**src/rtl/barrel_shift_arbiter_if.sv**
```systemverilog
// barrel_shift_arbiter_if: two requester valid/ready channels and one id-tagged result channel.
interface barrel_shift_arbiter_if;
   logic       a_valid, a_ready, a_left;
   logic [7:0] a_d;
   logic [2:0] a_c;
   logic       b_valid, b_ready, b_left;
   logic [7:0] b_d;
   logic [2:0] b_c;
   logic       r_valid, r_ready, r_id;
   logic [7:0] r_q;
   modport master (
      output a_valid, a_d, a_c, a_left, b_valid, b_d, b_c, b_left, r_ready,
      input  a_ready, b_ready, r_valid, r_q, r_id
   );
   modport slave (
      input  a_valid, a_d, a_c, a_left, b_valid, b_d, b_c, b_left, r_ready,
      output a_ready, b_ready, r_valid, r_q, r_id
   );
endinterface

```
**src/rtl/barrel_shift_arbiter.sv**
```systemverilog
// barrel_shift_arbiter: round-robin sharing of one 8-bit rotate-right datapath between two requesters,
// with a single registered, id-tagged result slot.
module barrel_shift_arbiter #(
   parameter bit PRIO_INIT = 1'b0
) (
   input logic                   clk,
   input logic                   rst_n,
   barrel_shift_arbiter_if.slave bus
);
   typedef enum logic {EMPTY, FULL} state_t;
   state_t     state, state_nxt;
   logic       prio, slot_free, any, gnt, accept, left;
   logic [7:0] d, q;
   logic [2:0] c, amt;
   always_comb begin
      any       = bus.a_valid | bus.b_valid;
      gnt       = (bus.a_valid & bus.b_valid) ? prio : bus.b_valid;
      slot_free = (state == EMPTY) | bus.r_ready;
      accept    = rst_n & slot_free & any;
      bus.a_ready = accept & ~gnt;
      bus.b_ready = accept & gnt;
      d    = gnt ? bus.b_d : bus.a_d;
      c    = gnt ? bus.b_c : bus.a_c;
      left = gnt ? bus.b_left : bus.a_left;
      amt  = left ? 3'd0 - c : c;
   end
   // Left rotation by c is the right rotation by -c mod 8, so one mux column per bit suffices.
   for (genvar i = 0; i < 8; i++) begin : gen_rot
      assign q[i] = d[3'(i) + amt];
   end
   always_ff @(posedge clk or negedge rst_n)
      if (!rst_n) state <= EMPTY;
      else state <= state_nxt;
   always_comb
      state_nxt = accept ? FULL : (bus.r_ready ? EMPTY : state);
   always_comb
      bus.r_valid = (state == FULL);
   always_ff @(posedge clk or negedge rst_n)
      if (!rst_n) begin
         bus.r_q  <= 8'h00;
         bus.r_id <= 1'b0;
         prio     <= PRIO_INIT;
      end else if (accept) begin
         bus.r_q  <= q;
         bus.r_id <= gnt;
         prio     <= ~gnt;
      end
endmodule

```
**src/flat_wrapper.sv**
```systemverilog
// flat-port wrapper written by rule: the top's interface ports become plain ports
module barrel_shift_arbiter_flat 
#(
   parameter bit PRIO_INIT = 1'b0
)
  (clk, rst_n, bus_a_valid, bus_a_d, bus_a_c, bus_a_left, bus_b_valid, bus_b_d, bus_b_c, bus_b_left, bus_r_ready, bus_a_ready, bus_b_ready, bus_r_valid, bus_r_q, bus_r_id);
  barrel_shift_arbiter_if bus_i ();
  input logic clk;
  input logic rst_n;
  input wire logic [$bits(bus_i.a_valid)-1:0] bus_a_valid;
  input wire logic [$bits(bus_i.a_d)-1:0] bus_a_d;
  input wire logic [$bits(bus_i.a_c)-1:0] bus_a_c;
  input wire logic [$bits(bus_i.a_left)-1:0] bus_a_left;
  input wire logic [$bits(bus_i.b_valid)-1:0] bus_b_valid;
  input wire logic [$bits(bus_i.b_d)-1:0] bus_b_d;
  input wire logic [$bits(bus_i.b_c)-1:0] bus_b_c;
  input wire logic [$bits(bus_i.b_left)-1:0] bus_b_left;
  input wire logic [$bits(bus_i.r_ready)-1:0] bus_r_ready;
  output wire logic [$bits(bus_i.a_ready)-1:0] bus_a_ready;
  output wire logic [$bits(bus_i.b_ready)-1:0] bus_b_ready;
  output wire logic [$bits(bus_i.r_valid)-1:0] bus_r_valid;
  output wire logic [$bits(bus_i.r_q)-1:0] bus_r_q;
  output wire logic [$bits(bus_i.r_id)-1:0] bus_r_id;
  assign bus_i.a_valid = bus_a_valid;
  assign bus_i.a_d = bus_a_d;
  assign bus_i.a_c = bus_a_c;
  assign bus_i.a_left = bus_a_left;
  assign bus_i.b_valid = bus_b_valid;
  assign bus_i.b_d = bus_b_d;
  assign bus_i.b_c = bus_b_c;
  assign bus_i.b_left = bus_b_left;
  assign bus_i.r_ready = bus_r_ready;
  assign bus_a_ready = bus_i.a_ready;
  assign bus_b_ready = bus_i.b_ready;
  assign bus_r_valid = bus_i.r_valid;
  assign bus_r_q = bus_i.r_q;
  assign bus_r_id = bus_i.r_id;
  barrel_shift_arbiter #(.PRIO_INIT(PRIO_INIT)) u_core (.clk(clk), .rst_n(rst_n), .bus(bus_i));
endmodule
```
**config.mk**
```make
export PLATFORM = ihp-sg13g2
export DESIGN_NAME = barrel_shift_arbiter_flat
export DESIGN_NICKNAME = d
export VERILOG_FILES = /design/src/rtl/barrel_shift_arbiter_if.sv /design/src/rtl/barrel_shift_arbiter.sv /design/src/flat_wrapper.sv
export SDC_FILE = /design/constraint.sdc
export NUM_CORES = 1
export LEC_CHECK = 0
export ABC_AREA = 1
export BUFFER_PORTS_ARGS = -buffer_cell sg13g2_buf_4
export CORE_AREA = 18 18 81 84
export CTS_CLUSTER_DIAMETER = 150
export DETAILED_ROUTE_END_ITERATION = 8
export DIE_AREA = 0 0 99 102
export HOLD_SLACK_MARGIN = 0.15
export PLACE_DENSITY_LB_ADDON = 0.1
export REMOVE_ABC_BUFFERS = 1
export SLEW_MARGIN = 20
export SYNTH_ARGS = -nofsm -noshare
export SYNTH_HDL_FRONTEND = slang
export SYNTH_SLANG_ARGS = --single-unit
```
**constraint.sdc**
```tcl
create_clock -name clk -period 1.8 [get_ports clk]
set_input_delay 0.18 -clock clk [delete_from_list [all_inputs] [get_ports clk]]
set_output_delay 0.18 -clock clk [all_outputs]
set_load 0.02 [all_outputs]
```
**ihp-sg13g2_excerpts/config.mk**
```make
# From ihp-sg13g2/config.mk (excerpt)
# The design's config.mk overrides what is set with ?=.
export DONT_USE_CELLS += \
sg13g2_lgcp_1 \
sg13g2_sighold \
sg13g2_slgcp_1 \
sg13g2_dfrbp_2
export MIN_ROUTING_LAYER    ?= Metal2
export MAX_ROUTING_LAYER    ?= Metal5
```
**ihp-sg13g2_excerpts/tech.lef**
```lef
# From ihp-sg13g2/lef/sg13g2_tech.lef (excerpt)
LAYER Metal2
  TYPE ROUTING ;
  DIRECTION VERTICAL ;
  PITCH 0.48 ;
  WIDTH 0.20 ;
END Metal2
LAYER Metal3
  TYPE ROUTING ;
  DIRECTION HORIZONTAL ;
  PITCH 0.42 ;
  WIDTH 0.20 ;
END Metal3
LAYER Metal4
  TYPE ROUTING ;
  DIRECTION VERTICAL ;
  PITCH 0.48 ;
  WIDTH 0.20 ;
END Metal4
LAYER Metal5
  TYPE ROUTING ;
  DIRECTION HORIZONTAL ;
  PITCH 0.42 ;
  WIDTH 0.20 ;
END Metal5
# From ihp-sg13g2/lef/sg13g2_stdcell.lef (excerpt)
SITE CoreSite
  CLASS CORE ;
  SIZE 0.48 BY 3.78 ;
END CoreSite
```
**ihp-sg13g2_excerpts/setRC.tcl**
```tcl
# From ihp-sg13g2/setRC.tcl (excerpt)
# Resistance in kohm and capacitance in pF, per um of wire. Final timing uses extracted values instead.
set_layer_rc -layer Metal2 -resistance 2.53519E-03 -capacitance 1.69121E-04
set_layer_rc -layer Metal3 -resistance 1.54329E-03 -capacitance 1.82832E-04
set_layer_rc -layer Metal4 -resistance 6.31424E-04 -capacitance 1.66454E-04
set_layer_rc -layer Metal5 -resistance 6.84051E-04 -capacitance 8.57431E-05
set_wire_rc -signal -resistance 2.07259E-03 -capacitance 1.73072E-04
set_wire_rc -clock -resistance 2.48603E-03 -capacitance 1.44812E-04
```
**ihp-sg13g2_excerpts/cells.lib**
```liberty
/* Excerpt of the cell library that the flow read, with its values unchanged. Cells: for some kinds
   of gate, the type with the most instances after synthesis (run 1). It also covers part of the
   worst setup path after synthesis (run 1). Delay tables are given for some arcs of that path.
   Where several tables fit an arc's edges, the slowest sets its delay; tables that set no delay on
   this path are left out. Further tables are examples, with their first few index points only.
   Everything else is left out. */
/* ihp-sg13g2/lib/sg13g2_stdcell_typ_1p20V_25C.lib */
library (sg13g2_stdcell_typ_1p20V_25C) {
  delay_model : table_lookup;
  capacitive_load_unit (1,pf);
  leakage_power_unit : "1pW";
  time_unit : "1ns";
  voltage_unit : "1V";
  nom_temperature : 25;
  nom_voltage : 1.2;
  operating_conditions (sg13g2_stdcell_typ_1p20V_25C) {
    process : 1;
    temperature : 25;
    voltage : 1.2;
  }
  power_lut_template (POWER_7x7ds1) {
    variable_1 : input_transition_time;
    variable_2 : total_output_net_capacitance;
  }
  lu_table_template (TIMING_DELAY_7x7ds1) {
    variable_1 : input_net_transition;
    variable_2 : total_output_net_capacitance;
  }
  power_lut_template (passive_POWER_7x1ds1) {
    variable_1 : input_transition_time;
  }
  cell (sg13g2_buf_8) {
    area : 23.5872;
    pin (X) {
      direction : "output";
      function : "A";
      max_capacitance : 2.4;
      timing () {
        related_pin : "A";
        timing_sense : positive_unate;
        timing_type : combinational;
        cell_fall (TIMING_DELAY_7x7ds1) {
          index_1 ("0.0186, 0.0966, 0.174, 0.3294, 0.6408, 1.263, 2.5074");
          index_2 ("0.001, 0.1872, 0.312, 0.5184, 0.864, 1.44, 2.4");
          values ( \
            "0.0630408, 0.128584, 0.164302, 0.222447, 0.319423, 0.480942, 0.749679", \
            "0.100198, 0.166951, 0.202729, 0.260967, 0.357986, 0.519298, 0.787991", \
            "0.124937, 0.193854, 0.229647, 0.287936, 0.384826, 0.546217, 0.814808", \
            "0.160674, 0.234479, 0.270332, 0.328381, 0.425315, 0.58644, 0.855168", \
            "0.209615, 0.292884, 0.329405, 0.386781, 0.483137, 0.643491, 0.912004", \
            "0.270826, 0.368124, 0.405768, 0.465241, 0.5607, 0.720198, 0.98756", \
            "0.347584, 0.465706, 0.509064, 0.569767, 0.666411, 0.82741, 1.09411" \
          );
        }
      }
    }
    pin (A) {
      direction : "input";
      capacitance : 0.00856578;
    }
  }
  cell (sg13g2_dfrbpq_1) {
    area : 48.9888;
    cell_leakage_power : 510.516;
    pin (Q) {
      direction : "output";
      function : "IQ";
      max_capacitance : 0.3;
      timing () {
        related_pin : "CLK";
        timing_sense : non_unate;
        timing_type : rising_edge;
        cell_rise (TIMING_DELAY_7x7ds1) {
          index_1 ("0.0186, 0.0966, 0.174, 0.3294, 0.6408, 1.263, 2.5074");
          index_2 ("0.001, 0.0234, 0.039, 0.0648, 0.108, 0.18, 0.3");
          values ( \
            "0.156312, 0.221556, 0.264872, 0.336742, 0.456284, 0.655461, 0.98727", \
            "0.193883, 0.259702, 0.303134, 0.374646, 0.494267, 0.693571, 1.02603", \
            "0.219552, 0.28525, 0.328671, 0.400172, 0.519756, 0.718981, 1.05283", \
            "0.258003, 0.323679, 0.367198, 0.438686, 0.558207, 0.75734, 1.0894", \
            "0.313349, 0.378983, 0.422406, 0.494019, 0.613563, 0.812697, 1.14462", \
            "0.389671, 0.455303, 0.498808, 0.570266, 0.689911, 0.889149, 1.22102", \
            "0.492522, 0.55849, 0.601935, 0.673454, 0.793027, 0.992345, 1.32417" \
          );
        }
      }
    }
    pin (CLK) {
      direction : "input";
      capacitance : 0.00276968;
      internal_power () {
        rise_power (passive_POWER_7x1ds1) {
          index_1 ("0.0186, 0.0966, 0.174");
          values ( \
            "0.0110468, 0.0106605, 0.0106869" \
          );
        }
      }
    }
    pin (D) {
      direction : "input";
      capacitance : 0.00141962;
    }
    pin (RESET_B) {
      direction : "input";
      capacitance : 0.00508666;
    }
    ff (IQ,IQN) {
      clear : "RESET_B'";
      clocked_on : "CLK";
      next_state : "D";
    }
  }
  cell (sg13g2_inv_1) {
    area : 5.4432;
    cell_leakage_power : 63.0032;
    pin (Y) {
      direction : "output";
      function : "!(A)";
      max_capacitance : 0.3;
    }
    pin (A) {
      direction : "input";
      capacitance : 0.00286745;
    }
  }
  cell (sg13g2_nand2_1) {
    area : 7.2576;
    cell_leakage_power : 81.2456;
    pin (Y) {
      direction : "output";
      function : "!(A*B)";
      max_capacitance : 0.3;
      internal_power () {
        related_pin : "B";
        rise_power (POWER_7x7ds1) {
          index_1 ("0.0186, 0.0966, 0.174");
          index_2 ("0.001, 0.0234, 0.039");
          values ( \
            "0.00191815, 0.00206323, 0.00203896", \
            "0.00176814, 0.00192937, 0.00193448", \
            "0.00188254, 0.00186873, 0.00190522" \
          );
        }
      }
    }
    pin (A) {
      direction : "input";
      capacitance : 0.00288593;
    }
    pin (B) {
      direction : "input";
      capacitance : 0.00297812;
    }
  }
  cell (sg13g2_o21ai_1) {
    area : 9.072;
    cell_leakage_power : 126.64;
    pin (Y) {
      direction : "output";
      function : "!((A1+A2)*B1)";
      max_capacitance : 0.3;
    }
    pin (A1) {
      direction : "input";
      capacitance : 0.00337155;
    }
    pin (A2) {
      direction : "input";
      capacitance : 0.0033406;
    }
    pin (B1) {
      direction : "input";
      capacitance : 0.00320963;
    }
  }
  cell (sg13g2_xor2_1) {
    area : 14.5152;
    pin (X) {
      direction : "output";
      function : "(A^B)";
      max_capacitance : 0.3;
      timing () {
        related_pin : "B";
        timing_sense : positive_unate;
        timing_type : combinational;
        when : "!A";
        cell_rise (TIMING_DELAY_7x7ds1) {
          index_1 ("0.0186, 0.0966, 0.174, 0.3294, 0.6408, 1.263, 2.5074");
          index_2 ("0.001, 0.0234, 0.039, 0.0648, 0.108, 0.18, 0.3");
          values ( \
            "0.0748588, 0.203347, 0.292217, 0.440351, 0.688996, 1.10486, 1.79748", \
            "0.106176, 0.236836, 0.326459, 0.474968, 0.723575, 1.1395, 1.83238", \
            "0.127468, 0.258204, 0.347816, 0.496313, 0.745252, 1.16054, 1.85355", \
            "0.158904, 0.289961, 0.379787, 0.528071, 0.776976, 1.1926, 1.8856", \
            "0.203132, 0.33678, 0.426962, 0.574869, 0.823816, 1.23898, 1.93141", \
            "0.26273, 0.40308, 0.493507, 0.641577, 0.890709, 1.30495, 1.99694", \
            "0.338786, 0.497061, 0.586137, 0.734581, 0.983348, 1.39776, 2.08997" \
          );
        }
      }
    }
    pin (A) {
      direction : "input";
      capacitance : 0.00574527;
    }
    pin (B) {
      direction : "input";
      capacitance : 0.00513561;
    }
  }
}
```
== Cells and area after synthesis (run 1), for the excerpt's cell types ==
{| class="wikitable"
|+ Instances and area
! cell type !! count !! area (um2)
|-
| nand2_1 || 42 || 304.8
|-
| o21ai_1 || 18 || 163.3
|-
| inv_1 || 16 || 87.1
|-
| dfrbpq_1 || 11 || 538.9
|-
| buf_8 || 1 || 23.6
|-
| xor2_1 || 1 || 14.5
|-
| other types (12) || 64 || 660.4
|-
| all cells || 153 || 1,792.6
|}

== Cell delays on the worst setup path before layout (run 1) ==
OpenSTA, ideal clock, no wires.

* Path type: reg2reg
* Launch clock arrival: 0.0000 ns

{| class="wikitable"
|+ Arcs
! cell type !! pins !! edges !! input transition (ns) !! output load (pF) !! cell delay (ns)
|-
| dfrbpq_1 || CLK to Q || rise to rise || 0.0000 || 0.0114 || 0.1776
|-
| inv_4 || A to Y || rise to fall || 0.0572 || 0.0116 || 0.0321
|-
| nand2_2 || A to Y || fall to rise || 0.0216 || 0.0144 || 0.0409
|-
| nand2_2 || A to Y || rise to fall || 0.0393 || 0.0170 || 0.0703
|-
| buf_8 || A to X || fall to fall || 0.0646 || 0.0348 || 0.0970
|-
| o21ai_1 || A2 to Y || fall to rise || 0.0300 || 0.0085 || 0.1157
|-
| nand2_1 || B to Y || rise to fall || 0.1200 || 0.0051 || 0.0841
|-
| xnor2_1 || B to Y || fall to rise || 0.0521 || 0.0230 || 0.1931
|-
| xor2_1 || B to X || rise to rise || 0.2170 || 0.0091 || 0.1835
|-
| inv_1 || A to Y || rise to fall || 0.1120 || 0.0057 || 0.0592
|-
| nand2_1 || A to Y || fall to rise || 0.0410 || 0.0029 || 0.0348
|-
| nand3_1 || A to Y || rise to fall || 0.0337 || 0.0031 || 0.0620
|-
| o21ai_1 || B1 to Y || fall to rise || 0.0600 || 0.0014 || 0.0404
|}

* Arrival time: 1.1906 ns
* Required time: 1.6702 ns
* Slack: 0.4796 ns

==> summary.md, run 1 <==
| Metric | Value |
|---|---|
| Outcome | finished, final reports clean |
| Min Clock Period, post-route | 1.589 ns |
| Hpwl dp | 3224 um |
| Unique masters post-synth | 18 |
| P&R area growth vs syn | 34.41% |
| Max_cap viols | 0 |
| Sequential share of the synthesized area | 30.06% |
| DP Area | 0.002377 mm^2 |
| Top Ports | 41 |
| Ant diodes | 0 |
| CP arrival | 1.62 ns |
| Initial core utilization | 44.71% |
| Nets | 230 |
| Die W | 99 um |
| CP startpoint | u_core.prio |
| DR WL/cell | 18.33 um |
| Site Rows | 17 |
| Final setup fails | 0 |
| CTS HTree Levels | 1 |
| PortBufs | 40 |
| Slowest stage cell, crit path | xnor2_1 |
| CTS tree | built |
| RSZ-0062 raised after global routing | no |
| Core Util, Final | 60.09% |
| Wire length of the first global-routing pass | 6278 um |
| Slew HR | 89.08% |
| FF-to-FF path depth | 11 |
| Largest net degree at the start of global routing | 9 |
| Via Count | 1048 |
| Gpl congestion | 0.5647 |
| Clock skew | 0.004721 ns |
| Post-route antenna net violation count | 0 |
| Biggest cell delay along the critical path | 0.24 ns |
| Main flop type after synthesis | dfrbpq_1 |
| Post-Syn Instances | 153 |
| Post-synth top cells | 42 x nand2_1, 21 x nand3_1, 18 x o21ai_1 |
| Crit-path cells | inv_4 -> nand2_2 -> nand2_2 -> buf_1 -> mux2_1 -> xnor2_1 -> xor2_1 -> inv_1 -> nand2_1 -> nand3_1 -> o21ai_1 |
| Router iterations before antenna repair | 4 |
| Number of hold buffers added after cts | 0 |
| Synth Cell Area | 0.001793 mm^2 |
| Worst-Skew Late Latency | 0.17 ns |
| Die Span Y | 102 um |
| Post-synth top area cell | dfrbpq_1 |
| Worst slew pin tran | 0.2738 ns |
| Max Slew Vio Count | 0 |
| CP max FO | 8 |
| WS Path Type | flop to flop |
| Final non-filler cell area | 0.002410 mm^2 |
| Post-CTS sizing | 0 |
| Share of layout cells above drive strength 1 | 25.50% |
| Synth area leaders | dfrbpq_1 30%, nand2_1 17%, nand3_1 11%, o21ai_1 9.1%, mux2_1 7.1% |
| Routed vias/inst | 5.240 |
| Power Total | 916.7 uW |
| DRC Markers | 0 |
| Worst hold path type | input pin to async pin |
| Critical R2R Launch | u_core.prio |
| Syn Area/Cell | 11.72 um^2 |
| Max-fanout violation count | 0 |
| Max Fclk | 629.3 MHz |
| CTS Root Cell | buf_2 |
| Vias in the first global route | 1108 |
| Synth top area share | 30.06% |
| #FFs+latches synth | 11 |
| Multi-input logic area | 0.001109 mm^2 |
| # Taps | 0 |
| Leak | 114.7 nW |
| Worst Setup End Kind | flop |
| Detailed Route WL | 3665 um |
| Fin. Hold Viols | 0 |
| Final period util | 88.28% |
| Pwr dens | 380.5 mW/mm^2 |
| Yosys warning count | 1 |
| VDD IR max | 5532 uV |
| Req. time, crit path | 1.84 ns |
| Initial antenna violation count | 0 |
| Core area | 0.004010 mm^2 |
| CP Launch Type | flop |
| Die area | 0.01010 mm^2 |
| FILL cells | 242 |
| Clock slew at reported path FFs | 0.06 ns |
| Final TNS setup | 0 ns |
| Sink Count | 11 |
| Remaining global-route overflow | 0 |
| Max Root-Sink Buffers | 2 |
| All-Layer GR Usage | 5.371% |
| Reg area | 538.9 um^2 |
| Total CTS buffers | 3 |
| DR iter-0 viols | 67 |
| Setup repair bufs after CTS | 0 |
| Most common cell in the netlist | nand2_1 |
| Most used cell, CP | nand2_2 |
## critical path: cells and delay by family (launching register included)
kind            cells  cell delay [ns]
buf+inv             3             0.28
xor+xnor            2             0.44
flops               1             0.20
simple gates        4             0.26
mux                 1             0.22
compound gates      1             0.05
## routing by layer
layer	up-vias	part of all wire (%)	wire length (um)	GRT usage (%)
Metal5	-	0	0	0
Metal4	0	0.71	26	0
Metal3	10	46	1682	8.956
Metal2	440	53	1955	12.88
Metal1	598	-	-	-
## metrics by stage
stage | hold WS, ns | cells | worst slack (ns)
floorplan | 0.2770 | 149 | 0.2741
global placement | 0.2846 | 196 | 0.2691
detailed placement | 0.2872 | 196 | 0.1790
CTS | 0.2010 | 200 | 0.2015
global route | 0.1872 | 200 | 0.01985
finish | 0.2019 | 200 | 0.2110
## layout by cell type, fill, tap and decap left out, drive strengths merged
master,instances
buf,50
nand2,49
nand3,21
o21ai,18
inv,18
nand2b,11
dfrbpq,11
mux2,7
nor2,5
a21oi,5
xnor2,2
nor2b,1
xor2,1
a21o,1
## power by group
group,switching (mW),internal (mW)
Sequential,0.0230,0.416
Combinational,0.207,0.188
Clock,0.0483,0.0349
Total,0.278,0.638
## cell type report
class | count | area share (%)
clock buffers | 3 | 1.130
flip-flops and latches | 11 | 22.36
inverters | 17 | 4.066
clock inverters | 1 | 0.2259
repair buffers | 47 | 26.20
multi-input cells | 121 | 46.01
## kinds of logic (layout without fill, tap and decap cells)
| logic type | Yosys count | count (layout) | synth area share, % |
|---|---|---|---|
| AO/OA/AOI/OAI | 24 | 24 | 12.35 |
| XOR/XNOR | 3 | 3 | 2.429 |
| buffers and inverters | 21 | 68 | 8.097 |
| flip-flops | 11 | 11 | 30.06 |
| multiplexers | 7 | 7 | 7.085 |
| AND/OR/NAND/NOR | 87 | 87 | 39.98 |
## flip-flops by register name, indices dropped and copies added (netlist names)
name,count
u_core.bus.r_valid,1
u_core.bus.r_id,1
u_core.prio,1
u_core.bus.r_q,8
## final timing paths
check / end / slack [ns]
min in group clk: u_core.bus.r_valid / 0.22
max: u_core.bus.r_q[6] / 0.21
min: u_core.bus.r_valid / 0.20
min reg2reg: u_core.bus.r_q[3] / 0.30
max in group asynchronous: u_core.bus.r_q[2] / 1.32
max reg2reg: u_core.bus.r_q[6] / 0.21
(Power assumes the default switching activity.)
==> run 2: changes to the inputs <==
- ABC_AREA: 1 -> unset
- CORE_AREA: 18 18 81 84 -> 18 18 86 89
- DIE_AREA: 0 0 99 102 -> 0 0 104 107
==> run 2 against run 1 <==
Synthesized area up 24%. Critical endpoint is now u_core.bus.r_q[1]. Register-to-register slack improved by 0.21 ns. Fmax is 15% higher. Final area increased by 16%. Synthesized cell count decreased by 9.8%. Critical path type unchanged. Setup slack better by 0.21 ns. Total power is 3.2% higher. Worst hold slack gained 0.0015 ns. Global-route usage grew 0.71 points.
==> summary.md, run 2 <==
| Metric | Value |
|---|---|
| Initial antenna violation count | 0 |
| CP Launch Type | flop |
| Reg area | 538.9 um^2 |
| Unique masters post-synth | 25 |
| CP max FO | 7 |
| CP arrival | 1.43 ns |
| Req. time, crit path | 1.86 ns |
| # Taps | 0 |
| Most flops, register | u_core.bus.r_q |
| Multi-input logic area | 0.001548 mm^2 |
| Pwr dens | 337.1 mW/mm^2 |
| Worst hold path type | input pin to async pin |
| Sequential share of the synthesized area | 24.29% |
| CP Depth | 7 |
| Nets | 214 |
| Layer with the highest usage | Metal2 |
| CTS Root Cell | buf_2 |
| FILL cells | 246 |
| Slowest stage cell, crit path | dfrbpq_1 |
| Final non-filler cell area | 0.002807 mm^2 |
| Post-Syn Instances | 138 |
| Crit-path cells | nand2b_1 -> nand2_2 -> buf_1 -> a22oi_1 -> xnor2_1 -> mux2_1 -> a21o_1 |
| Max-fanout violation count | 0 |
| Max Fclk | 726.7 MHz |
| Synth Cell Area | 0.002219 mm^2 |
| CTS tree | built |
| Most frequent cells in the layout | 40 x buf_4, 32 x mux2_1, 16 x nor3_1 |
| Outcome | finished, final reports clean |
| Clock skew | 0.002745 ns |
| Max Slew Vio Count | 0 |
| Detailed Route WL | 4791 um |
| Die area | 0.01113 mm^2 |
| Initial core utilization | 48.19% |
| Most common cell in the netlist | mux2_1 |
| Slew HR | 87.28% |
| Die Span Y | 107 um |
| Post-CTS sizing | 0 |
| Synth area leaders | mux2_1 26%, dfrbpq_1 24%, mux4_1 8.6%, nor3_1 6.5%, xnor2_1 4.6% |
| DP Area | 0.002774 mm^2 |
| Total CTS buffers | 3 |
| Biggest cell delay along the critical path | 0.21 ns |
| Worst slew pin tran | 0.3190 ns |
| Largest delay share family, worst path | simple AND/OR/NAND/NOR gates |
| DR WL/cell | 26.04 um |
| PortBufs | 40 |
| Synth top area share | 26.17% |
| Syn Area/Cell | 16.08 um^2 |
| Final setup fails | 0 |
| Gpl congestion | 0.5140 |
| Min Clock Period, post-route | 1.376 ns |
| All-Layer GR Usage | 6.084% |
| CP Buf/Inv Count | 1 |
| Worst-Skew Late Latency | 0.16 ns |
| WS Path Type | flop to flop |
| Hpwl dp | 4104 um |
| Ant diodes | 0 |
| VDD IR max | 2859 uV |
| Routing usage on Metal4 | 0% |
| Core area | 0.004605 mm^2 |
| Share of layout cells above drive strength 1 | 23.91% |
| Post-synth top area cell | mux2_1 |
| Core Util, Final | 60.95% |
| Largest net degree at the start of global routing | 9 |
| DRC Markers | 0 |
| Wire length of the first global-routing pass | 7488 um |
| Post-synth top cells | 32 x mux2_1, 16 x nor3_1, 11 x dfrbpq_1 |
| Site Rows | 18 |
| Clock slew at reported path FFs | 0.06 ns |
| Main flop type after synthesis | dfrbpq_1 |
| Fin. Hold Viols | 0 |
| Final hold slack | 0.2034 ns |
| GRT Metal2 Usage | 18.03% |
| Worst Setup End Kind | flop |
| Die W | 104 um |
| Most common cell after layout, fill and taps aside | buf_4 |
| Leak | 133.2 nW |
| Setup repair bufs after CTS | 0 |
| Max_cap viols | 0 |
| Routed vias/inst | 6.326 |
| P&R area growth vs syn | 26.49% |
| Sink Count | 11 |
| Vias in the first global route | 1171 |
| Router iterations before antenna repair | 4 |
| Top Ports | 41 |
| DR iter-0 viols | 102 |
| Remaining global-route overflow | 0 |
| GR Metal3 Demand/Resource | 7.878% |
| Number of hold buffers added after cts | 0 |
| Final period util | 76.45% |
| #FFs+latches synth | 11 |
| Post-route antenna net violation count | 0 |
| Max reg flops | 8 |
| Final TNS setup | 0 ns |
| FF-to-FF path depth | 7 |
| Max Root-Sink Buffers | 2 |
| Via Count | 1164 |
| Yosys warning count | 1 |
| RSZ-0062 raised after global routing | no |
| CTS HTree Levels | 1 |
| R2R Setup Slk | 0.42 ns |
run 2: worst register-to-register path, stage by stage, from the launching register on:
cell      delay (ns)
dfrbpq_1        0.21
nand2b_1        0.12
nand2_2         0.18
buf_1           0.18
a22oi_1         0.12
xnor2_1         0.15
mux2_1          0.20
a21o_1          0.11
run 2: per-layer routing:
layer,routed length [um],part of all wire (%),vias to the layer above
Metal2,2727,57,513
Metal5,0,0,-
Metal4,185,3.9,0
Metal1,-,-,614
Metal3,1878,39,37
run 2: metrics by stage:
stage          power, mW  instances  worst slack (ns)
3_5_place_dp      0.8706        180            0.3463
2_1_floorplan     0.6839        129            0.4392
5_1_grt           0.9979        184            0.3178
6_report          0.9462        184            0.4239
4_1_cts           0.9531        184            0.3964
3_3_place_gp      0.8581        180            0.4058
run 2: worst paths after layout:
| path | start | end |
|---|---|---|
| setup / recovery | u_core.prio | u_core.bus.r_q[1] |
| hold / removal | rst_n | u_core.prio |
| setup reg to reg | u_core.prio | u_core.bus.r_q[1] |
| hold reg to reg | u_core.bus.r_q[4] | u_core.bus.r_q[4] |
| max in group asynchronous | rst_n | u_core.bus.r_q[1] |
| min in group clk | rst_n | u_core.bus.r_valid |
run 2: layout make-up:
type                       instances  area share, %
clock buffer                       3         0.9696
sequential                        11          19.20
clock inverter                     1         0.1939
inverter                           5         0.9696
multi-input combinational        113          55.14
timing repair buffer              51          23.53
run 2: kinds of logic (layout without fill, tap and decap cells):
logic type / Yosys count / in the layout / share of synthesized area (%)
XOR/XNOR: 11 / 11 / 7.196
buffers and inverters: 14 / 60 / 5.969
multiplexers: 37 / 37 / 34.75
flip-flops: 11 / 11 / 24.29
AND/OR/NAND/NOR: 42 / 42 / 16.84
AO/OA/AOI/OAI: 23 / 23 / 10.95
run 2: report_power, final:
part	switching (mW)	internal, mW	total [mW]
combinational	0.180	0.234	0.413
clock	0.0489	0.0349	0.0839
sequential	0.0260	0.423	0.449
total	0.255	0.691	0.946
==> run 3: changes to the inputs <==
- CORE_AREA: 18 18 86 89 -> 18 18 87 90
- DIE_AREA: 0 0 104 107 -> 0 0 105 108
- clock period: 1.8 -> 1.16 ns (I/O delays scaled with it)
==> run 3 against run 2 <==
The flow now finishes with violations (setup timing). Clock skew is 0.00077 ns higher. Sequential share of layout area shrank 1.3 points. Critical path depth shrank 1. Clock power rose by 51%. Flip-flop and latch count did not move. Register-to-register slack got worse by 0.44 ns. Critical path type unchanged. Critical endpoint is now u_core.bus.r_q[6]. Largest cell class unchanged. Largest power group unchanged.
==> summary.md, run 3 (same netlist as run 2, synthesis figures left out) <==
| Metric | Value |
|---|---|
| Router iterations before antenna repair | 4 |
| Sequential share of power | 46.4% |
| Max Root-Sink Buffers | 2 |
| Max_cap viols | 0 |
| Failing checks | setup timing |
| Detailed Route WL | 4704 um |
| Top Ports | 41 |
| Max Fclk | 847.5 MHz |
| Worst-Skew Late Latency | 0.16 ns |
| Slew HR | 91.02% |
| Site Rows | 18 |
| Total CTS buffers | 3 |
| Hpwl dp | 4082 um |
| DR top layer | Metal4 |
| Most common cell after layout, fill and taps aside | buf_4 |
| FILL cells | 258 |
| Fin. Hold Viols | 0 |
| WS Path Type | flop to flop |
| # Taps | 0 |
| CTS tree | built |
| Most flops, register | u_core.bus.r_q |
| Multi-input logic area | 0.001562 mm^2 |
| Power Total | 1.503 mW |
| Post-route antenna net violation count | 0 |
| Remaining global-route overflow | 0 |
| Net Sw Frac | 26.30% |
| Final TNS setup | -0.04348 ns |
| Wire length of the first global-routing pass | 7754 um |
| Routed vias/inst | 5.807 |
| DR WL/cell | 23.29 um |
| Leak | 123.5 nW |
| Final period util | 101.7% |
| Initial core utilization | 47.51% |
| Wire length on Metal2 | 2607 um |
| Clock slew at reported path FFs | 0.06 ns |
| CTS Root Cell | buf_2 |
| Clock power share | 8.4% |
| Vias in the first global route | 1252 |
| Max reg flops | 8 |
| Worst slew pin tran | 0.2250 ns |
| Metal4 wire len | 173 um |
| R2R Setup Slk | -0.02 ns |
| Final hold slack | 0.1799 ns |
| Worst Setup End Kind | flop |
| Core area | 0.004670 mm^2 |
| DRC Markers | 0 |
| All-Layer GR Usage | 5.955% |
| Logic pwr share | 45.2% |
| RSZ-0062 raised after global routing | yes |
| Min setup slack post-route | -0.02000 ns |
| Clock skew | 0.003519 ns |
| Die W | 105 um |
| CP Launch Type | flop |
| Via Count | 1173 |
| Req. time, crit path | 1.21 ns |
| Gpl congestion | 0.5181 |
| Die area | 0.01134 mm^2 |
| DR iter-0 viols | 64 |
| Sink Count | 11 |
| CTS HTree Levels | 1 |
| Most frequent cells in the layout | 41 x buf_4, 29 x mux2_1, 20 x buf_1 |
| Largest net degree at the start of global routing | 9 |
| Wire length on Metal3 | 1923 um |
| Core Util, Final | 64.61% |
| Outcome | finished, violations left |
| Die Span Y | 108 um |
| Final non-filler cell area | 0.003017 mm^2 |
| VDD IR max | 3657 uV |
| Initial antenna violation count | 0 |
| Nets | 232 |
| Worst hold path type | input pin to flop |
| Min Clock Period, post-route | 1.180 ns |
| Final setup fails | 3 |
| CP max FO | 6 |
| Ant diodes | 0 |
| CP arrival | 1.23 ns |
| Share of layout cells above drive strength 1 | 27.72% |
| Cell Int Power | 1.108 mW |
| Reg area | 538.9 um^2 |
| P&R area growth vs syn | 35.98% |
| DP Area | 0.002905 mm^2 |
| Max-fanout violation count | 0 |
| Pwr dens | 498.2 mW/mm^2 |
| Switching power of the nets | 395.4 uW |
| Max Slew Vio Count | 0 |
| PortBufs | 40 |
## run 3: layer usage
| layer | GRT usage, % | up-vias |
|---|---|---|
| Metal4 | 0 | 0 |
| Metal2 | 16.12 | 499 |
| Metal3 | 8.493 | 31 |
| Metal1 | - | 643 |
| Metal5 | 0 | - |
## run 3: power by group through the flow
stage                     Combinational [mW]  Clock [mW]  Sequential [mW]
after CTS                              0.679       0.130            0.698
after global placement                 0.653           0            0.701
final                                  0.680       0.127            0.697
after detailed placement               0.667           0            0.705
after global routing                   0.740       0.144            0.705
after floorplan                        0.305           0            0.756
## run 3: critical path, stage by stage, from the launching register on
cell	delay, ns
dfrbpq_1	0.19
nand2b_2	0.09
nand2_2	0.12
mux2_2	0.21
xor2_1	0.16
mux2_1	0.19
a21o_1	0.10
## run 3: worst paths after layout
path	start	endpoint	cells past startpoint
max in group asynchronous	rst_n	u_core.bus.r_q[3]	2
hold / removal	bus_r_ready	u_core.bus.r_valid	3
hold reg to reg	u_core.bus.r_q[0]	u_core.bus.r_q[0]	2
setup reg to reg	u_core.prio	u_core.bus.r_q[6]	6
min in group asynchronous	rst_n	u_core.bus.r_q[1]	2
setup / recovery	u_core.prio	u_core.bus.r_q[6]	6
## run 3: what timing repair did
action,CTS,global route
endpoints found under the hold margin,3,0
hold buffers,2,0
setup buffers,1,1
endpoints found under the setup margin,6,8
pin swaps,3,3
gates resized for setup,5,3
## run 3: layout make-up
cell class	instances	area share, %
clock buffer	3	0.9020
inverter	5	0.9020
timing repair buffer	69	28.38
clock inverter	1	0.1804
multi-input combinational	113	51.77
sequential	11	17.86
## run 3: metrics by stage
stage,cells,setup WS [ns]
after floorplan,129,-0.2008
after global placement,194,-0.003848
after detailed placement,194,-0.04241
after CTS,201,-0.009745
after global routing,202,-0.09303
final,202,-0.02000
